## src/rtl/cp0_unit.sv

```systemverilog
`default_nettype none
// ============================================================================
// Module   : cp0_unit
// Brief    : MIPS system-control coprocessor (SR, Cause, EPC, PRId), exception
//            and interrupt request generation for the M stage.
// Revision : 1.0 - initial release
// ============================================================================
module cp0_unit #(
    parameter logic [31:0] PRID_VALUE = 32'h0000_7000,
    parameter logic [31:0] HANDLER_PC = 32'h0000_4180
) (
    input  logic        clk,
    input  logic        reset,
    input  logic [4:0]  A1,
    input  logic [4:0]  A2,
    input  logic [31:0] DIn,
    input  logic        WE,
    input  logic [31:0] VPC,
    input  logic        BDIn,
    input  logic [4:0]  ExcCodeIn,
    input  logic [5:0]  HWInt,
    input  logic        EXLClr,
    output logic [31:0] DOut,
    output logic [31:0] EPCOut,
    output logic [31:0] HandlerPC,
    output logic        Req
);

    localparam logic [4:0]  c_REG_SR    = 5'd12;
    localparam logic [4:0]  c_REG_CAUSE = 5'd13;
    localparam logic [4:0]  c_REG_EPC   = 5'd14;
    localparam logic [4:0]  c_REG_PRID  = 5'd15;
    localparam logic [31:0] c_WORD_MASK = 32'hFFFF_FFFC;

    logic [5:0]  r_im;
    logic        r_exl;
    logic        r_ie;
    logic        r_bd;
    logic [5:0]  r_ip;
    logic [4:0]  r_exc_code;
    logic [31:0] r_epc;

    logic        w_int_req;
    logic        w_exc_req;
    logic [31:0] w_victim_pc;

    assign w_int_req   = (|(HWInt & r_im)) & r_ie & ~r_exl;
    assign w_exc_req   = (ExcCodeIn != 5'd0) & ~r_exl;
    assign Req         = w_int_req | w_exc_req;
    assign HandlerPC   = HANDLER_PC;
    // A delay-slot victim restarts at its branch so the branch is re-executed.
    assign w_victim_pc = BDIn ? (VPC - 32'd4) : VPC;

    always_ff @(posedge clk or posedge reset) begin
        if (reset) begin
            r_im       <= '0;
            r_exl      <= 1'b0;
            r_ie       <= 1'b0;
            r_bd       <= 1'b0;
            r_ip       <= '0;
            r_exc_code <= '0;
            r_epc      <= '0;
        end else begin
            r_ip <= HWInt;
            if (Req) begin
                r_exl      <= 1'b1;
                r_exc_code <= w_int_req ? 5'd0 : ExcCodeIn;
                r_bd       <= BDIn;
                r_epc      <= w_victim_pc & c_WORD_MASK;
            end else begin
                if (WE) begin
                    case (A2)
                        c_REG_SR: begin
                            r_im  <= DIn[15:10];
                            r_exl <= DIn[1];
                            r_ie  <= DIn[0];
                        end
                        c_REG_EPC: r_epc <= DIn;
                        default: ;
                    endcase
                end
                // eret wins over an mtc0 to SR.EXL in the same cycle.
                if (EXLClr) begin
                    r_exl <= 1'b0;
                end
            end
        end
    end

    always_comb begin
        DOut = 32'd0;
        case (A1)
            c_REG_SR:    DOut = {16'd0, r_im, 8'd0, r_exl, r_ie};
            c_REG_CAUSE: DOut = {r_bd, 15'd0, r_ip, 3'd0, r_exc_code, 2'd0};
            c_REG_EPC:   DOut = r_epc;
            c_REG_PRID:  DOut = PRID_VALUE;
            default:     DOut = 32'd0;
        endcase
    end

    // Bypass lets an eret right behind mtc0 EPC return to the new target.
    always_comb begin
        EPCOut = r_epc;
        if (WE && (A2 == c_REG_EPC) && !Req) begin
            EPCOut = DIn & c_WORD_MASK;
        end
    end

endmodule
`default_nettype wire
```

## config.mk

```make
export PLATFORM = asap7
export DESIGN_NAME = cp0_unit
export DESIGN_NICKNAME = d
export VERILOG_FILES = /design/src/rtl/cp0_unit.sv
export SDC_FILE = /design/constraint.sdc
export NUM_CORES = 1
export LEC_CHECK = 0
export ABC_AREA = 1
export BUFFER_PORTS_ARGS = -buffer_cell BUFx2_ASAP7_75t_R
export CORE_MARGIN = 1
export CORE_UTILIZATION = 40
export CORNER = TC
export DETAILED_ROUTE_END_ITERATION = 16
export PLACE_DENSITY_LB_ADDON = 0.1
export RECOVER_POWER = 100
export SETUP_SLACK_MARGIN = 40.0
export SYNTH_ARGS = -nofsm -noshare
export SYNTH_HDL_FRONTEND = slang
export SYNTH_SLANG_ARGS = --single-unit
```

## constraint.sdc

```tcl
# times in ps, capacitances in fF
create_clock -name clk -period 501 [get_ports clk]
set_clock_uncertainty 5 [all_clocks]
set_input_delay 75.15 -clock clk [delete_from_list [all_inputs] [get_ports clk]]
set_output_delay 75.15 -clock clk [all_outputs]
set_load 10 [all_outputs]
```

==> results of run 1 <==
-- cells in the mapped netlist, drive strengths merged (2+ instances only) --
master     count
OR3            6
NAND2         91
OAI22          3
BUF           49
XNOR2          3
NOR2          62
AOI21         16
XOR2           4
DFFASRHQN     52
NOR3          23
AND3          13
NAND3         24
OA21           4
OAI21         52
AO22          11
INV          107
AND4           2
AND2          42
AO21          26
-- stage by stage --
stage	util (%)	hold slack, ps	worst slack, ps
2_1_floorplan	-	49.9	121
3_3_place_gp	49.2	51.6	59.2
3_5_place_dp	49.2	51.9	55.0
4_1_cts	50.5	2.97	41.0
5_1_grt	52.3	0.240	18.8
6_report	52.3	4.98	33.8
-- kinds of logic after synthesis --
| group | Yosys count | synth area share (%) |
|---|---|---|
| xor gates and xnor gates | 7 | 1.59 |
| AOI/OAI and AO/OA | 114 | 18.1 |
| and+or+nand+nor | 264 | 39.3 |
| buffers and inverters | 156 | 13.0 |
| other | 2 | 0.124 |
| DFF | 52 | 27.9 |
-- state kept, by name (all words and copies together) (netlist names) --
register / count
r_bd: 1
r_epc: 32
r_exc_code: 5
r_exl: 1
r_ie: 1
r_im: 6
r_ip: 6
-- how the worst max path moves through the flow --
| stage | end | cells after the start |
|---|---|---|
| after detailed placement | r_epc[13]$_DFFE_PP0P_ | 8 |
| after global placement | r_epc[12]$_DFFE_PP0P_ | 8 |
| final | EPCOut[0] | 10 |
| after CTS | EPCOut[28] | 9 |
| after global routing | EPCOut[1] | 10 |
| after floorplan | EPCOut[22] | 8 |
-- metal layers --
| metal | wire [um] | track usage (%) |
|---|---|---|
| M4 | 163 | 3.18 |
| M2 | 646 | 19.3 |
| M3 | 816 | 17.4 |
| M7 | 0 | 0 |
| M6 | 0 | 0 |
| M5 | 124 | 4.04 |
-- power breakdown --
part	internal [mW]	total [mW]	switching (mW)
clock network	0.0223	0.0683	0.0461
logic	0.201	0.598	0.396
registers	0.194	0.232	0.0388
-- final cells by class --
class	instances	area, um^2	area share, %
Multi-Input combinational cell	385	42.1	46.9
Sequential cell	52	19.7	22.0
Timing Repair Buffer	179	15.5	17.3
Inverter	107	4.84	5.40
Tie cell	84	3.67	4.10
Tap cell	96	2.80	3.12
Clock inverter	3	0.525	0.586
Clock buffer	5	0.510	0.569
-- repair_timing --
| action | 4_1_cts | 5_1_grt |
|---|---|---|
| gates resized for setup | 17 | 70 |
| setup endpoints to repair | 28 | 29 |
| setup buffers | 5 | 12 |
| gates cloned | 0 | 3 |
| pin swaps | 1 | 12 |
==> results.txt, run 1 <==
- Status: complete, but fails checks
- The final reports fail on max-capacitance violations, max-slew violations.
* Beginning of the critical path: r_im[2]$_DFFE_PP0P_
- The clock passes through at most 2 buffers.
* Total setup violations reported at the end of the flow: 0
* Relative slew margins: -48.6%
* Number of antenna-violating nets in the routed design: 0
- The number of hold-slack violations in the final timing report came to 0.
- Including well taps, the total number of placed cells is 883.
- Most frequent cells in the layout: BUFx2 (131), INVx1 (104), NAND2x1 (75)
- Post-synthesis register bit count: 52
- Average cell area after synthesis: 0.119 um^2
* Count of routing violations after the opening detailed-route iteration: 100
* Final weighted congestion of routability-driven global placement: 0.567
- End point of the most critical hold path: r_ip[1]$_DFF_PP0_
* Post-layout minimum cycle time: 467 ps
- Along the worst path, the maximum fanout reaches 6.
- Half-perimeter wire length after detailed placement: 1.41 mm
* Data required time of the worst path: 421 ps
* Buffers and inverters on the worst path: 4
- Routed vias: 5548
- Port buffering added 152 buffers.
* Number of placement rows: 48
- The clock net in this run drives a total of 52 sinks.
- For this run, the post-layout net count is 904.
- Post-cts hold buffer count: 0
- Setup repair after global routing could not meet its margin everywhere.
- Total Wirelength: 1.75 mm
- Clock transition at the registers of the reported paths: 33 ps
- STA classifies the critical path startpoint as a flop.
* Antenna cells: 0
* Number of non-filler instances in the completed layout: 911
* Min-delay src: HWInt[1]
* Path category of the worst min-delay check: in -> reg
- Number of global-route vias before repair: 5466
- Routed length per placed instance: 1.92 um
- The design draws 0.898 mW.
* Dominant cell type by area after synthesis: DFFASRHQNx1
* R2r endpoint: r_epc[12]$_DFFE_PP0P_
* Vias per cell: 6.09
* Die area: 233 um^2
- Global routing used 8.96% of the available tracks across all layers.
- Worst EP arrival: 387 ps
- The first global-routing pass estimated 2.63 mm of wire.
* Maximum number of pins on one net before global-route repair: 53
* Reg-to-Reg Start: r_exl$_DFFE_PP0P_
- CTS tree: built
- In this run the clock root is driven by a BUFx4.
* Worst-margin pin slew: 475 ps
* Placed instance area: 84.4 um^2
* Ratio of cells with drive above 1 in the final layout: 32.6%
- Fmax: 2.14 GHz
* Crit path kind: reg -> out
- Total I/O pin count: 187
- Crit path capture type: output port
* DRT Pass-1 Iters: 2
- Maxcap violations: 1
* Chip Width: 15.3 um
* Number of design rule violations left after detail routing: 0
- Distinct cells, synth: 35
- From synthesis to final layout, the design area changed by 27.1%.
- For the final routed database, the setup TNS stands at 0 ps.
- Leakage dissipation: 67.9 nW
* Share of the synthesized area in the top cell type: 27.9%
* Setup slack, reg-to-reg: 51 ps
- Post-route cell area: 89.6 um^2
- The clock tree synthesis step divided the H-tree into 2 levels.
- The number of pins with negative max-slew slack in the final report is 53.
- The clock reaches the later pin of the worst-skew pair after 62 ps.
- The initial utilization of the core area, before any placement, comes to 41.1%.
- Inserted Clock Buffers: 5
- Synthesis handed over a netlist of 595 instances.
- IR analysis of the VDD net gives a maximum drop of 2.69 mV.
- After floorplanning, the core was sized to cover 171 um^2.
- Leaving out fill and tap cells, the most frequent cell in the layout is BUFx2.
- Maximum single-stage delay on the critical path: 66 ps
- By area the synthesized netlist is led by DFFASRHQNx1 (28%), NAND2x1 (11%), OAI21x1 (8.6%).
- In the finished design, the share of the clock period the worst path needs comes to 93.3%.
- Sequential share of the synthesized area: 27.9%
- Floorplan die height: 15.3 um
* Share of synthesized registers carrying an async set or reset: 100%
- Netlist Area Pre-Place: 70.5 um^2
- Among cell families on the critical path, the largest total delay comes from buffers and inverters.
- Traced cell by cell, the critical path runs through INVx1 > NAND2x1 > NAND2x1 > NOR3x1 > OAI21x1 > NOR2x1 > BUFx6f > BUFx2 > NOR2x1 > BUFx2.
* Final global-route overflow total: 0
- Counting instances, the worst hold path has a depth of 1.
- Count of cells along the worst register-to-register path: 8
- The most used flip-flop cell after synthesis is DFFASRHQNx1.
* PwrDens: 10000 mW/mm^2
* Cell with the biggest individual delay on the critical path: DFFASRHQNx1
- Ys Warns: 1
- Fill cells in the final layout number 1027.
Power figures use the tool's default switching activity.
==> inputs of run 2 (changes only) <==
REMOVE_ABC_BUFFERS = 1   (was not set)
==> run 2 against run 1 <==
The run still ends with max-capacitance violations, max-slew violations unresolved. Critical path depth did not move. Setup slack lost 1.4 ps. Critical path type unchanged. Worst hold slack better by 1.3 ps. Global-route usage is 0.096 points higher. Critical endpoint is now EPCOut[5]. Largest power group unchanged. Count of clock-buffer cells in the layout up 1. Via count decreased by 0.40%. Sequential share of layout area increased by 0.52 points. Final cell count is 0.22% lower. Clock power up 2%.
==> results.txt, run 2 (same netlist as run 1, synthesis figures left out) <==
* Floorplan die height: 15.3 um (unchanged)
- The via count of the first global-routing pass came to 5482 (was 5466).
* Routed length per placed instance: 1.93 um (was 1.92 um)
- Power share of the sequential group: 26.8% (was 25.9%)
- VDD IR-drop max: 2.51 mV (was 2.69 mV)
* Vias per cell: 6.08 (was 6.09)
- Combinational share of power: 65.2% (was 66.5%)
* GRT Overall Usage: 9.06% (was 8.96%)
- The share of post-route cells with drive strength above 1 is 31.6% (was 32.6%).
- Largest Register: r_epc (unchanged)
* Placed instance area: 84.6 um^2 (was 84.4 um^2)
- Post-cts hold buffer count: 0 (unchanged)
* Crit path capture type: output port (unchanged)
* Clock tree root driver cell: BUFx4 (unchanged)
- Worst EP arrival: 389 ps (was 387 ps)
- Violations in the final reports: max-capacitance violations, max-slew violations (unchanged).
- Data required time of the worst path: 421 ps (about the same)
- Wire length on M3: 793 um (was 816 um)
- The number of standard cells in the layout, taps in and fillers out was 909 (was 911).
* Inserted Clock Buffers: 5 (unchanged)
- The minimum clock period after layout came to 469 ps (was 467 ps).
- The number of iterations in the first detailed-routing pass was 4 (was 2).
- The type of element launching the critical path is a flop (unchanged).
* Most frequent cells in the layout: BUFx2 (149), INVx1 (104), NAND2x1 (83) (was BUFx2 (131), INVx1 (104), NAND2x1 (75))
* Final Net Count: 902 (was 904)
- The number of top-level design ports came to 187 (unchanged).
- Status: complete, but fails checks (unchanged)
* Final count of pins violating max slew: 53 (unchanged)
- Maxcap violations: 1 (unchanged)
- Unrepaired setup endpoints after global routing: yes (unchanged)
- The clock net sink count was 52 (unchanged).
- Half-perimeter wire length after detailed placement: 1.38 mm (was 1.41 mm)
- Setup TNS: 0 ps (unchanged)
- Top flop regs: r_epc: 32 flops, r_im: 6 flops, r_ip: 6 flops (unchanged)
- The share of the clock period used by the worst path after layout is 93.5% (was 93.3%).
- The total core area was 171 um^2 (unchanged).
- The gate family responsible for the most delay along the worst path was simple AND/OR/NAND/NOR gates (was buffers and inverters).
- Share of total power in the clock network: 8.0% (was 7.6%)
- Maximum level of the CTS H-tree: 2 (unchanged)
- The final design area excluding fillers was 87.5 um^2 (was 89.6 um^2).
* List of cells traversed by the critical path: INVx1 > NAND2x1 > NAND2x1 > NOR3x1 > OAI21x1 > NOR2x1 > BUFx10 > NAND2x1 > OAI21x1 > BUFx2 (was INVx1 > NAND2x1 > NAND2x1 > NOR3x1 > OAI21x1 > NOR2x1 > BUFx6f > BUFx2 > NOR2x1 > BUFx2)
- Antenna cells: 0 (unchanged)
- Number of hold-slack violations in the final timing report: 0 (unchanged)
- Insertion delay of the later-clocked pin in the worst-skew pair: 61 ps (was 62 ps)
- Number of antenna-violating nets in the routed design: 0 (unchanged)
- The max-slew headroom at the worst pin was -47.0% (was -48.6%).
* Crit path kind: reg -> out (unchanged)
- The worst setup slack before clock tree synthesis was 78.0 ps (was 55.0 ps).
* Maximum single-stage delay on the critical path: 65 ps (was 66 ps)
- Cell with the biggest individual delay on the critical path: DFFASRHQNx1 (unchanged)
- Final global-route overflow total: 0 (unchanged)
- The starting DRC count in detailed routing came to 92 (was 100).
* Total setup violations reported at the end of the flow: 0 (unchanged)
- The maximum number of pins on one net before global-route repair came to 53 (unchanged).
- The kind of path behind the tightest hold check is in -> reg (unchanged).
- The M2 wire length is 661 um (was 646 um).
- Switching fraction of total power: 54.1% (was 53.6%)
- The area of the die was 233 um^2 (unchanged).
- The ratio of total power to cell area was 9940 mW/mm^2 (was 10000 mW/mm^2).
- The maximum net fanout on the critical path came to 18 (was 6).
* Number of design rule violations left after detail routing: 0 (unchanged)
* Routed vias: 5526 (was 5548)
* Final weighted congestion of routability-driven global placement: 0.577 (was 0.567)
- M4 wire len: 168 um (was 163 um)
* Number of input and output port buffers inserted: 152 (unchanged)
* Initial cell density of the core: 41.1% (unchanged)
* Clock transition at the registers of the reported paths: 30 ps (was 33 ps)
- The number of placement rows came to 48 (unchanged).
- Switching power total: 0.470 mW (was 0.481 mW)
* Total Wirelength: 1.75 mm (about the same)
- Fin worst setup slack: 32.3 ps (was 33.8 ps)
- The number of flip-flops under the largest register name was 32 (unchanged).
- The TritonCTS clock tree is built (unchanged).
- The leakage power figure is 63.8 nW (was 67.9 nW).
- The deepest clock path buffer count is 2 (unchanged).
* Internal power summed over all cells: 0.400 mW (was 0.417 mW)
* Area grow syn2layout: 24.1% (was 27.1%)
- The transition time at the pin with the least slew margin was 470 ps (was 475 ps).
- Global-route wire length before repair: 2.66 mm (was 2.63 mm)
- Most common library cell in the layout ignoring fill and taps: BUFx2 (unchanged)
- The number of placed cells counting well taps came to 884 (was 883).
- Fmax: 2.13 GHz (was 2.14 GHz)
* Chip Width: 15.3 um (unchanged)
* Buffers and inverters on the worst path: 3 (was 4)
- The most numerous cell type found on the critical path is NAND2x1.
## run 2: cell types whose count changed in the layout (fill, tap and decap cells not counted), sizes merged
cell	previous run	this run
CKINVDC	1	0
BUF	184	183
## run 2: through the flow
stage,power [mW],hold WS [ps],utilization [%]
floorplan,0.694,49.9,-
global placement,0.782,51.4,49.4
detailed placement,0.785,51.7,49.4
CTS,0.865,4.79,50.7
global route,0.904,1.36,51.1
finish,0.870,6.24,51.1
## run 2: cell type report
class	count	area [um^2]
Multi-Input combinational cell	385	41.7
Clock buffer	6	0.685
Tie cell	84	3.67
Tap cell	96	2.80
Timing Repair Buffer	177	14.0
Clock inverter	2	0.175
Inverter	107	4.81
Fill cell	1051	83.9
Sequential cell	52	19.7
## run 2: power groups by stage
| stage | registers, mW | clock network, mW | logic (mW) |
|---|---|---|---|
| final | 0.233 | 0.0697 | 0.567 |
| after global routing | 0.236 | 0.0748 | 0.593 |
| after CTS | 0.233 | 0.0712 | 0.561 |
| after detailed placement | 0.238 | 0 | 0.547 |
| after global placement | 0.237 | 0 | 0.545 |
| after floorplan | 0.234 | 0 | 0.460 |
## run 2: routing by layer
layer / global-route usage (%) / vias to the layer above / share of wire, %
M7: 0 / - / 0
M6: 0 / 0 / 0
M5: 3.90 / 0 / 7.2
M4: 3.56 / 104 / 9.6
M3: 17.2 / 308 / 45
M2: 19.9 / 2942 / 38
M1: - / 2172 / -
## run 2: repair_timing
item / in CTS / in global routing
setup buffers: 10 / 6
setup endpoints to repair: 21 / 28
pin swaps: 6 / 7
gates cloned: 0 / 1
resized for setup: 16 / 31
## run 2: final timing paths
check,startpoint,slack [ps],cells after the start,to
worst max-delay path,r_im[2]$_DFFE_PP0P_,32,10,EPCOut[5]
worst min-delay path,HWInt[1],6,1,r_ip[1]$_DFF_PP0_
worst max register to register,r_exl$_DFFE_PP0P_,49,9,r_epc[15]$_DFFE_PP0P_
worst min register to register,r_epc[1]$_DFFE_PP0P_,56,1,r_epc[1]$_DFFE_PP0P_
max in group asynchronous,reset,293,2,r_bd$_DFFE_PP0P_
min in group asynchronous,reset,129,2,r_ip[5]$_DFF_PP0_
## run 2: worst reg2reg max path: cells and delay by family, from the launching register on
kind | cells | stage delay (ps)
and+or+nand+nor | 3 | 182
buffers and inverters | 4 | 144
DFF | 1 | 79
AOI/OAI and AO/OA | 2 | 25
==> inputs of run 3 (changes only) <==
--- a/config.mk
+++ b/config.mk
@@ -8,4 +8,5 @@
 export ABC_AREA = 1
 export BUFFER_PORTS_ARGS = -buffer_cell BUFx2_ASAP7_75t_R
+export CORE_ASPECT_RATIO = 0.5
 export CORE_MARGIN = 1
 export CORE_UTILIZATION = 40
==> constraint.sdc (replaced) <==
# times in ps, capacitances in fF
create_clock -name clk -period 501 [get_ports clk]
set_clock_uncertainty 5 [all_clocks]
set_input_delay 100.2 -clock clk [delete_from_list [all_inputs] [get_ports clk]]
set_output_delay 100.2 -clock clk [all_outputs]
set_load 10 [all_outputs]
==> run 3 against run 2 <==
The run still ends with max-capacitance violations, max-slew violations unresolved. Worst hold slack gained 24 ps. First-iteration DRC count is 40% lower. Total power is 4.6% higher. Critical path depth rose by 1. Die area up 1.4%. Sequential share of layout area down 1.3 points. Maximum frequency shrank 2.2%. Register-to-register slack improved by 35 ps. Final cell count increased by 0.99%. Clock power decreased by 2%. Count of clock-buffer cells in the layout unchanged. Routed wire length rose by 5.9%. Largest cell class unchanged. Highest routed layer unchanged.
==> results.txt, run 3 (same netlist as run 1, synthesis figures left out) <==
* Die area: 237 um^2 (was 233 um^2)
- The count of buffers inserted at the top-level ports was 152 (unchanged).
- M4 wire len: 181 um (was 168 um)
- WL M2: 769 um (was 661 um)
- Core footprint: 172 um^2 (was 171 um^2)
* Buffers and inverters on the worst path: 4 (was 3)
- Number of global-route vias before repair: 5639 (was 5482)
* Top flop regs: r_epc: 32 flops, r_im: 6 flops, r_ip: 6 flops (unchanged)
* Floorplan die height: 11.4 um (was 15.3 um)
- Routed length per placed instance: 2.02 um (was 1.93 um)
- The kind of path behind the tightest hold check is in -> reg (unchanged).
- The number of buffers inserted during clock tree synthesis was 5 (unchanged).
- The end-of-flow core utilization was 53.9% (was 51.1%).
* Count of routing violations after the opening detailed-route iteration: 55 (was 92)
- Clock tree root driver cell: BUFx4 (unchanged)
* Clock transition at the registers of the reported paths: 33 ps (was 30 ps)
- Final count of pins violating max slew: 53 (unchanged)
- Status: complete, but fails checks (unchanged)
- Number of placement rows: 34 (was 48)
* Number of design rule violations left after detail routing: 0 (unchanged)
- The post-detailed-placement half-perimeter wirelength came to 1.34 mm (was 1.38 mm).
* Final global-route overflow total: 0 (unchanged)
* PwrDens: 9810 mW/mm^2 (was 9940 mW/mm^2)
- The setup violation total in the final timing report is 0 (unchanged).
* CTS tree: built (unchanged)
* Maximum single-stage delay on the critical path: 66 ps (was 65 ps)
- Setup TNS: 0 ps (unchanged)
- Most common library cell in the layout ignoring fill and taps: BUFx2 (unchanged)
- The number of iterations in the first detailed-routing pass was 2 (was 4).
- Global-route wire length before repair: 2.83 mm (was 2.66 mm)
* Total I/O pin count: 187 (unchanged)
* Post-cts hold buffer count: 0 (unchanged)
- Leakage dissipation: 75.5 nW (was 63.8 nW)
* Final critical-path share of the clock period: 95.6% (was 93.5%)
* Post-route cell area: 92.8 um^2 (was 87.5 um^2)
* Number of clock sinks seen by CTS: 52 (unchanged)
- The horizontal die dimension is 20.8 um (was 15.3 um).
- Buffer depth of the longest clock path: 2 (unchanged)
- The kind of critical path is reg -> out (unchanged).
* Wire length on M3: 789 um (was 793 um)
- The share of post-route cells with drive strength above 1 is 37.1% (was 31.6%).
- The source-to-sink clock delay at the later pin of the worst-skew pair came to 62 ps (was 61 ps).
- Number of antenna-violating nets in the routed design: 0 (unchanged)
* Unrepaired setup endpoints after global routing: yes (unchanged)
- The worst endpoint required time came to 396 ps (was 421 ps).
* Number of flip-flops under the largest register name: 32 (unchanged)
* Largest Register: r_epc (unchanged)
- The number of antenna diodes was 0 (unchanged).
- The number of vias per cell after detailed routing was 6.29 (was 6.08).
- Kind of cell adding the most delay to the critical path: buffers and inverters (was simple AND/OR/NAND/NOR gates)
- The transition time at the pin with the least slew margin is 469 ps (was 470 ps).
* Initial cell density of the core: 41.0% (was 41.1%)
- Crit path capture type: output port (unchanged)
* Placed instance area: 83.6 um^2 (was 84.6 um^2)
- The worst-case hold slack is 30.7 ps (was 6.24 ps).
- Number of hold-slack violations in the final timing report: 0 (unchanged)
* Filler instances: 1037 (was 1051)
- Cell with the biggest individual delay on the critical path: DFFASRHQNx1 (unchanged)
- The total routing usage reported by global routing was 9.65% (was 9.06%).
- The placer's final routability congestion estimate came to 0.538 (was 0.577).
- Maxcap violations: 1 (unchanged)
* Routed vias: 5770 (was 5526)
- The max-slew headroom at the worst pin came to -46.7% (was -47.0%).
* Setup slack after placement: 22.2 ps (was 78.0 ps)
- The data arrival time at the worst-slack endpoint was 374 ps (was 389 ps).
- The type of element launching the critical path is a flop (unchanged).
- The synthesis-to-layout area growth is 31.5% (was 24.1%).
* Maximum number of pins on one net before global-route repair: 53 (unchanged)
- Total Wirelength: 1.85 mm (was 1.75 mm)
* Most frequent cells in the layout: BUFx2 (153), INVx1 (104), NAND2x1 (70) (was BUFx2 (149), INVx1 (104), NAND2x1 (83))
* Final Net Count: 939 (was 902)
- Post-layout minimum cycle time: 479 ps (was 469 ps)
- VDD IR-drop max: 2.30 mV (was 2.51 mV)
- The number of H-tree levels came to 2 (unchanged).
- Worst Path Max Fanout: 8 (was 18)
- Violations in the final reports: max-capacitance violations, max-slew violations (unchanged)
- Fin worst setup slack: 21.8 ps (was 32.3 ps)
- Fmax: 2.09 GHz (was 2.13 GHz)
* List of cells traversed by the critical path: INVx1 > NAND2x1 > NAND2x1 > NOR3x1 > OAI21x1 > NOR2x2 > BUFx6f > BUFx16f > NAND2x2 > OAI21x1 > BUFx2 (was INVx1 > NAND2x1 > NAND2x1 > NOR3x1 > OAI21x1 > NOR2x1 > BUFx10 > NAND2x1 > OAI21x1 > BUFx2)
run 3: report_power, final:
group / internal (mW) / switching [mW] / leakage (nW) / total (mW)
clock: 0.0226 / 0.0454 / 0.895 / 0.0680
sequential: 0.194 / 0.0391 / 9.07 / 0.233
combinational: 0.202 / 0.407 / 65.5 / 0.609
run 3: layout make-up:
class                           count  area (um^2)  share of cell area, %
Clock inverter                      2        0.190                  0.204
Sequential cell                    52         19.7                   21.2
Inverter                          107         4.87                   5.25
Timing Repair Buffer              214         18.4                   19.8
Tap cell                           68         1.98                   2.14
Clock buffer                        6        0.583                  0.629
Multi-Input combinational cell    385         43.4                   46.8
Tie cell                           84         3.67                   3.96
run 3: final timing paths:
path | cells past startpoint | start | endpoint | slack (ps)
min | 1 | HWInt[4] | r_ip[4]$_DFF_PP0_ | 31
max reg2reg | 10 | r_exl$_DFFE_PP0P_ | r_epc[11]$_DFFE_PP0P_ | 84
min reg2reg | 1 | r_epc[1]$_DFFE_PP0P_ | r_epc[1]$_DFFE_PP0P_ | 55
min in group asynchronous | 2 | reset | r_epc[9]$_DFFE_PP0P_ | 160
max in group asynchronous | 2 | reset | r_ip[3]$_DFF_PP0_ | 268
max | 11 | r_im[4]$_DFFE_PP0P_ | EPCOut[18] | 22
run 3: what timing repair did:
action,CTS,global route
gates cloned,6,0
setup buffers,34,17
gates resized for setup,126,7
setup endpoints to repair,29,33
pin swaps,27,22
run 3: metrics by stage:
step,power (mW),instances
floorplan,0.694,628
global placement,0.779,853
detailed placement,0.783,853
CTS,0.954,901
global route,0.945,918
finish,0.910,918
run 3: metal layers:
layer / vias up / part of all wire [%] / GRT usage [%]
M6: 0 / 0 / 0
M4: 101 / 9.8 / 3.40
M3: 340 / 43 / 17.9
M7: - / 0 / 0
M1: 2239 / - / -
M5: 0 / 6.1 / 3.14
M2: 3090 / 41 / 22.8
